### config.mk
export PLATFORM = ihp-sg13g2
export DESIGN_NAME = input_conditioner_flat
export DESIGN_NICKNAME = d
export VERILOG_FILES = /design/src/rtl/input_conditioner_if.sv /design/src/rtl/input_conditioner.sv /design/src/flat_wrapper.sv
export SDC_FILE = /design/constraint.sdc
export NUM_CORES = 1
export LEC_CHECK = 0
export ABC_AREA = 1
export BUFFER_PORTS_ARGS = -buffer_cell sg13g2_buf_4
export CORE_MARGIN = 20
export CORE_UTILIZATION = 35
export DETAILED_ROUTE_END_ITERATION = 6
export PLACE_DENSITY = 0.62
export RECOVER_POWER = 50
export SETUP_SLACK_MARGIN = 0.1
export SLEW_MARGIN = 20
export SYNTH_ARGS = -nofsm -noshare
export SYNTH_HDL_FRONTEND = slang
export SYNTH_SLANG_ARGS = --single-unit
### constraint.sdc
create_clock -name clk -period 0.9 [get_ports clk]
set_clock_uncertainty 0.1 [all_clocks]
set_input_delay 0.18 -clock clk [delete_from_list [all_inputs] [get_ports clk]]
set_output_delay 0.18 -clock clk [all_outputs]
set_load 0.03 [all_outputs]
### src/rtl/input_conditioner_if.sv
// Raw button/strobe inputs in, debounced levels and rising-edge pulses out.
interface input_conditioner_if;
    logic aRaw;
    logic bRaw;
    logic a;
    logic b;
    logic aRise;
    logic bRise;

    modport master (output aRaw, bRaw, input a, b, aRise, bRise);
    modport slave  (input aRaw, bRaw, output a, b, aRise, bRise);
endinterface

### src/rtl/input_conditioner.sv
// Two independent lanes: synchronizer chain -> debounce FSM -> registered level
// and single-cycle rising-edge pulse.
module input_conditioner #(
    parameter int DEBOUNCE_CYCLES = 16,
    parameter int SYNC_STAGES     = 2
) (
    input  logic                  clk,
    input  logic                  rstN,
    input_conditioner_if.slave    io
);
    localparam int NUM_LANES = 2;
    localparam int CW        = $clog2(DEBOUNCE_CYCLES);
    localparam logic [CW-1:0] LIM = CW'(DEBOUNCE_CYCLES - 1);

    typedef enum logic [1:0] {
        STABLE_LOW,
        RISING,
        STABLE_HIGH,
        FALLING
    } state_t;

    logic [NUM_LANES-1:0] raw;
    logic [NUM_LANES-1:0] lvl;
    logic [NUM_LANES-1:0] rise;

    assign raw = {io.bRaw, io.aRaw};

    for (genvar g = 0; g < NUM_LANES; g++) begin : g_lane
        logic [SYNC_STAGES-1:0] sync;
        logic [CW-1:0]          cnt;
        state_t                 st;
        logic                   lvl_r;
        logic                   rise_r;
        logic                   seen;

        assign seen = sync[SYNC_STAGES-1];

        // The counter tracks consecutive cycles the synchronized input has
        // disagreed with the committed level; any agreement restarts it.
        always_ff @(posedge clk or negedge rstN) begin
            if (!rstN) begin
                sync   <= '0;
                cnt    <= '0;
                st     <= STABLE_LOW;
                lvl_r  <= 1'b0;
                rise_r <= 1'b0;
            end else begin
                sync   <= {sync[SYNC_STAGES-2:0], raw[g]};
                rise_r <= 1'b0;
                case (st)
                    STABLE_LOW: begin
                        if (seen) begin
                            cnt <= CW'(1);
                            st  <= RISING;
                        end else begin
                            cnt <= '0;
                        end
                    end
                    RISING: begin
                        if (!seen) begin
                            cnt <= '0;
                            st  <= STABLE_LOW;
                        end else if (cnt == LIM) begin
                            lvl_r  <= 1'b1;
                            rise_r <= 1'b1;
                            cnt    <= '0;
                            st     <= STABLE_HIGH;
                        end else begin
                            cnt <= cnt + 1'b1;
                        end
                    end
                    STABLE_HIGH: begin
                        if (!seen) begin
                            cnt <= CW'(1);
                            st  <= FALLING;
                        end else begin
                            cnt <= '0;
                        end
                    end
                    FALLING: begin
                        if (seen) begin
                            cnt <= '0;
                            st  <= STABLE_HIGH;
                        end else if (cnt == LIM) begin
                            lvl_r <= 1'b0;
                            cnt   <= '0;
                            st    <= STABLE_LOW;
                        end else begin
                            cnt <= cnt + 1'b1;
                        end
                    end
                    default: begin
                        cnt <= '0;
                        st  <= STABLE_LOW;
                    end
                endcase
            end
        end

        assign lvl[g]  = lvl_r;
        assign rise[g] = rise_r;
    end

    assign io.a     = lvl[0];
    assign io.b     = lvl[1];
    assign io.aRise = rise[0];
    assign io.bRise = rise[1];
endmodule

### src/flat_wrapper.sv
// flat-port wrapper written by rule: the top's interface ports become plain ports
module input_conditioner_flat 
#(
    parameter int DEBOUNCE_CYCLES = 16,
    parameter int SYNC_STAGES     = 2
)
  (clk, rstN, io_aRaw, io_bRaw, io_a, io_b, io_aRise, io_bRise);
  input_conditioner_if io_i ();
  input  logic clk;
  input  logic rstN;
  input wire logic [$bits(io_i.aRaw)-1:0] io_aRaw;
  input wire logic [$bits(io_i.bRaw)-1:0] io_bRaw;
  output wire logic [$bits(io_i.a)-1:0] io_a;
  output wire logic [$bits(io_i.b)-1:0] io_b;
  output wire logic [$bits(io_i.aRise)-1:0] io_aRise;
  output wire logic [$bits(io_i.bRise)-1:0] io_bRise;
  assign io_i.aRaw = io_aRaw;
  assign io_i.bRaw = io_bRaw;
  assign io_a = io_i.a;
  assign io_b = io_i.b;
  assign io_aRise = io_i.aRise;
  assign io_bRise = io_i.bRise;
  input_conditioner #(.DEBOUNCE_CYCLES(DEBOUNCE_CYCLES), .SYNC_STAGES(SYNC_STAGES)) u_core (.clk(clk), .rstN(rstN), .io(io_i));
endmodule
==> results.json, run 1 <==
{
  "status": "finished, final reports clean",
  "worstPathMaxFanout": 4,
  "final_hold_viol_count": 0,
  "wirelength_mm": 1.98,
  "power.density_mw_per_mm2": 864,
  "rows": 16,
  "synth_cell_types": 13,
  "routedWlPerCell_um": 18.9,
  "ys_ff_latch": 20,
  "period_share_pct": 89.5,
  "clock_path_buffers": 2,
  "ant_nets": 0,
  "syn_area_mm2": 0.00149,
  "clk_latency_ns": 0.18,
  "maxSlewHeadroom_pct": 91.5,
  "r2r_slack_ns": 0.09,
  "first_pass_iters": 4,
  "cts_buffers": 5,
  "initial_utilization_pct": 38.1,
  "grt_max_degree": 9,
  "slew_viol_final": 0,
  "pin_count": 8,
  "cp-start-kind": "flip-flop",
  "path_clk_slew_ns": 0.06,
  "netlist_instances": 78,
  "worstSetupPathType": "reg -> reg",
  "antenna_found_initial": 0,
  "worstMarginPinSlew_ns": 0.214,
  "areaGrowthSynthToFinish_pct": 22.3,
  "insertedDiodeCount": 0,
  "fp.dieH_um": 105,
  "drt_iter0_drc": 13,
  "dp_hpwl_mm": 1.31,
  "fanout_violations": 0,
  "peakVddDrop_uv": 6250,
  "endpoint_kind": "flip-flop",
  "r2r-end": "u_core.g_lane[0].st[1]",
  "rr_worst_depth": 4,
  "cts_max_level": 2,
  "io_buffer_count": 7,
  "die_x_um": 105,
  "worstPathRequired_ns": 0.87,
  "drc": 0,
  "crit_path_start": "u_core.g_lane[0].cnt[1]",
  "cts_sinks": 20,
  "p_leak_nw": 139,
  "gp_congestion": 0.470,
  "dp.cells": 87,
  "finalNonFillerCells": 105,
  "setup_violations": 0,
  "clockRootBuffer": "buf_2",
  "min_period_ns": 0.806,
  "setup-tns-final_ns": 0,
  "rr_startpoint": "u_core.g_lane[0].cnt[1]",
  "seq_area_frac_synth_pct": 65.7,
  "grt_pass1_vias": 533,
  "routed_via_density": 5.42,
  "rsz0062_at_grt": "yes",
  "grt_pass1_wl_mm": 2.87,
  "hold_class": "reg -> reg",
  "core_area_mm2": 0.00392,
  "fmax_ghz": 1.24,
  "syn_area_per_cell_um2": 19.1,
  "cts_tree": "built",
  "grt_overflow": 0,
  "fin_nets": 111,
  "vias": 569,
  "cap_violations": 0,
  "fillers": 238,
  "whs_path_depth": 0,
  "cp.arrival_ns": 0.78,
  "drive_gt1_share_pct": 43.8,
  "endpoint": "u_core.g_lane[0].st[1]",
  "synth_fp_nets": 82,
  "synth_warnings": 1,
  "dieArea_mm2": 0.0111,
  "track_usage_pct": 2.44,
  "n_tap_cell": 0
}
## logic make-up (layout without fill, tap and decap cells)
group	after synthesis	in the layout	synth area share (%)
flip-flops	20	20	65.7
XOR/XNOR	2	2	1.95
AND/OR/NAND/NOR	42	42	26.3
buffers and inverters	12	39	4.87
AO/OA/AOI/OAI	2	2	1.22
## layout by cell type, fill, tap and decap left out, drive strengths merged
cell type	netlist	layout
nor2b	4	4
nor3	8	8
buf	0	25
xnor2	2	2
nor2	10	10
a21oi	2	2
inv	12	12
nand2	18	18
nor4	2	2
dlygate4sd3	0	2
dfrbpq	20	20
## per-stage QoR
step	hold slack, ns	util (%)	total power, W	worst slack [ns]	area, um2
after global routing	0.108	46.5	0.00163	0.0381	1820
after CTS	0.0910	44.3	0.00158	0.101	1740
after global placement	0.0854	41.1	0.00128	0.103	1610
final	0.100	46.5	0.00158	0.0941	1820
after detailed placement	0.0863	41.1	0.00128	0.102	1610
after floorplan	0.0836	-	0.00126	0.168	1490
## metal layers
metal / track usage, % / wire length [um]
Metal5: 0 / 0
Metal4: 0 / 32
Metal3: 3.85 / 819
Metal2: 6.22 / 1130
## synthesized netlist by cell type (all sizes together)
library cell / n / area [um2]
xnor2: 2 / 29.0
nor2: 10 / 72.6
nor4: 2 / 43.5
nand2: 18 / 145
inv: 12 / 72.6
nor3: 8 / 87.1
dfrbpq: 20 / 980
nor2b: 4 / 43.5
a21oi: 2 / 18.1
## critical path, cell delays in order (launching register included)
cell and delay [ns]:
dfrbpq_2 0.20, nand2_2 0.08, nor4_2 0.17, nand2_1 0.10, nand2_1 0.04
## power breakdown
group | internal [W] | switching (W)
sequential | 0.00122 | 0.00000924
combinational | 0.0000272 | 0.0000309
clock | 0.000111 | 0.000179
total | 0.00136 | 0.000219
## how the worst min path moves through the flow
stage	from	endpoint	slack, ns
2_1_floorplan	u_core.g_lane[0].sync[0]	u_core.g_lane[0].sync[1]	0.08
3_3_place_gp	u_core.g_lane[1].sync[0]	u_core.g_lane[1].sync[1]	0.09
3_5_place_dp	u_core.g_lane[1].sync[0]	u_core.g_lane[1].sync[1]	0.09
4_1_cts	rstN	u_core.io.bRise	0.09
5_1_grt	u_core.g_lane[1].sync[0]	u_core.g_lane[1].sync[1]	0.11
6_report	u_core.g_lane[1].sync[0]	u_core.g_lane[1].sync[1]	0.10
## what timing repair did
action	CTS	global route
hold buffers	2	0
setup buffers	4	7
pin swaps	3	15
endpoints found under the hold margin	2	0
endpoints found under the setup margin	5	14
resized for setup	9	15
## flip-flops by register name, summed over array words and instances (netlist names)
register / flops
u_core.g_lane.cnt: 8
u_core.io.bRise: 1
u_core.g_lane.sync: 4
u_core.g_lane.st: 4
u_core.io.aRise: 1
u_core.io.b: 1
u_core.io.a: 1
## cell type report
type	count	area [um2]	area share, %
clock buffer	5	45.4	2.49
inverter	12	81.6	4.48
multi-input combinational	46	450	24.7
sequential	20	1010	55.1
timing repair buffer	22	241	13.2
Note: power is estimated with default switching activity, not from simulation.
==> run 2, diff against run 1 <==
CORE_MARGIN = default   (was 20)
==> run 2 against run 1 <==
- maximum frequency decreased by 1.3%
- wire length increased by 1.2%
- highest routed layer unchanged
- sequential share of layout area decreased by 0.21 points
- flip-flop and latch count unchanged
- worst hold slack improved by 0.0025 ns
- critical endpoint is now u_core.io.bRise
- critical path depth unchanged
- combinational power increased by 0.7%
- non-clock buffer count unchanged
- cell count unchanged
- clock power about the same
- register-to-register slack about the same
==> results.json, run 2 (same netlist as run 1, synthesis figures left out) <==
{
  "status": "finished, final reports clean",
  "worstSetupPathType": "reg -> reg",
  "insertedDiodeCount": 0,
  "routed_via_density": 5.18,
  "fin_nets": 111,
  "grt_pass1_vias": 555,
  "maxSlewHeadroom_pct": 91.8,
  "drive_gt1_share_pct": 40.0,
  "max_flop_register": "u_core.g_lane.cnt",
  "grt_max_degree": 9,
  "io_buffer_count": 7,
  "timing.final.ws_setup_ns": 0.0834,
  "fp.dieH_um": 100,
  "drt_iter0_drc": 27,
  "initial_utilization_pct": 38.1,
  "cts_max_level": 2,
  "setup_violations": 0,
  "track_usage_pct": 3.11,
  "grt_pass1_wl_mm": 3.04,
  "place_ws_ns": 0.0770,
  "crit_family": "simple AND/OR/NAND/NOR gates",
  "cp.depth": 4,
  "worstMarginPinSlew_ns": 0.206,
  "wirelength_mm": 2.01,
  "antenna_found_initial": 0,
  "die_x_um": 100,
  "final_cell_mix": "nand2_1, buf_1, dfrbpq_2, nor2_1, dfrbpq_1",
  "fanout_violations": 0,
  "fillers": 227,
  "n_tap_cell": 0,
  "dp_hpwl_mm": 1.37,
  "clock_path_buffers": 2,
  "finalNonFillerCells": 105,
  "gp_congestion": 0.458,
  "largest_registers": "u_core.g_lane.cnt (8), u_core.g_lane.st (4), u_core.g_lane.sync (4)",
  "whs_path_depth": 0,
  "areaGrowthSynthToFinish_pct": 22.5,
  "core_area_mm2": 0.00392,
  "crit_buf_inv": 2,
  "worst_hold_startpoint": "u_core.g_lane[1].sync[0]",
  "r2r_slack_ns": 0.08,
  "final_hold_viol_count": 0,
  "endpoint": "u_core.io.bRise",
  "rr_startpoint": "u_core.g_lane[1].cnt[2]",
  "worstPathCellList": "inv_2 > nor4_2 > nand2_2 > inv_1",
  "crit_path_start": "u_core.g_lane[1].cnt[2]",
  "drc": 0,
  "peakVddDrop_uv": 4920,
  "r2r-end": "u_core.io.bRise",
  "p_leak_nw": 141,
  "dieArea_mm2": 0.0101,
  "slew_viol_final": 0,
  "path_clk_slew_ns": 0.06,
  "hold_class": "reg -> reg",
  "max_stage_delay_ns": 0.20,
  "cts_sinks": 20,
  "cp-start-kind": "flip-flop",
  "routedWlPerCell_um": 19.1,
  "rows": 16,
  "largest_reg_flops": 8,
  "cp_slowest_cell": "dfrbpq_2",
  "setup-tns-final_ns": 0,
  "clockRootBuffer": "buf_2",
  "cp.arrival_ns": 0.78,
  "fmax_ghz": 1.22,
  "min_period_ns": 0.817,
  "rr_worst_depth": 4,
  "cts_buffers": 5,
  "first_pass_iters": 3,
  "endpoint_kind": "flip-flop",
  "dp.cells": 87,
  "rsz0062_at_grt": "yes",
  "clk_latency_ns": 0.19,
  "grt_overflow": 0,
  "worstPathMaxFanout": 3,
  "cap_violations": 0,
  "period_share_pct": 90.7,
  "vias": 544,
  "worstPathRequired_ns": 0.87,
  "pin_count": 8,
  "cts_tree": "built",
  "power.density_mw_per_mm2": 862,
  "ant_nets": 0
}
## run 2: where the power goes
group          switching, W  internal [W]
sequential       0.00000978       0.00122
clock              0.000179      0.000110
combinational     0.0000309     0.0000276
total              0.000219       0.00136
## run 2: timing repair
item,4_1_cts,5_1_grt
pin swaps,0,2
endpoints found under the hold margin,2,0
setup endpoints to repair,6,17
setup buffers,2,9
hold buffers,2,0
resized for setup,6,15
## run 2: worst min-delay path by stage
| stage | slack (ns) | to |
|---|---|---|
| floorplan | 0.08 | u_core.g_lane[0].sync[1] |
| global placement | 0.09 | u_core.g_lane[0].sync[1] |
| detailed placement | 0.09 | u_core.g_lane[1].sync[1] |
| CTS | 0.09 | u_core.io.b |
| global route | 0.11 | u_core.g_lane[1].sync[1] |
| finish | 0.10 | u_core.g_lane[1].sync[1] |
## run 2: area by class of cell
class                           instances  area [um2]  area share, %
Clock buffer                            5        45.4           2.48
Inverter                               12        79.8           4.37
Multi-Input combinational cell         46         450           24.6
Sequential cell                        20        1000           54.9
Timing Repair Buffer                   22         249           13.6
## run 2: through the flow
step                      instance area, um2  utilization [%]  total power, W  hold WS (ns)
after floorplan                         1490                -         0.00126        0.0836
after global placement                  1610             41.1         0.00128        0.0886
after detailed placement                1610             41.1         0.00128        0.0860
after CTS                               1710             43.8         0.00157        0.0949
after global routing                    1830             46.6         0.00164         0.115
final                                   1830             46.6         0.00157         0.103
## run 2: layer usage
layer	GRT usage, %	wire [um]	vias up
Metal1	-	-	310
Metal2	7.62	1180	230
Metal3	5.12	820	4
Metal4	0	7	0
Metal5	0	0	-
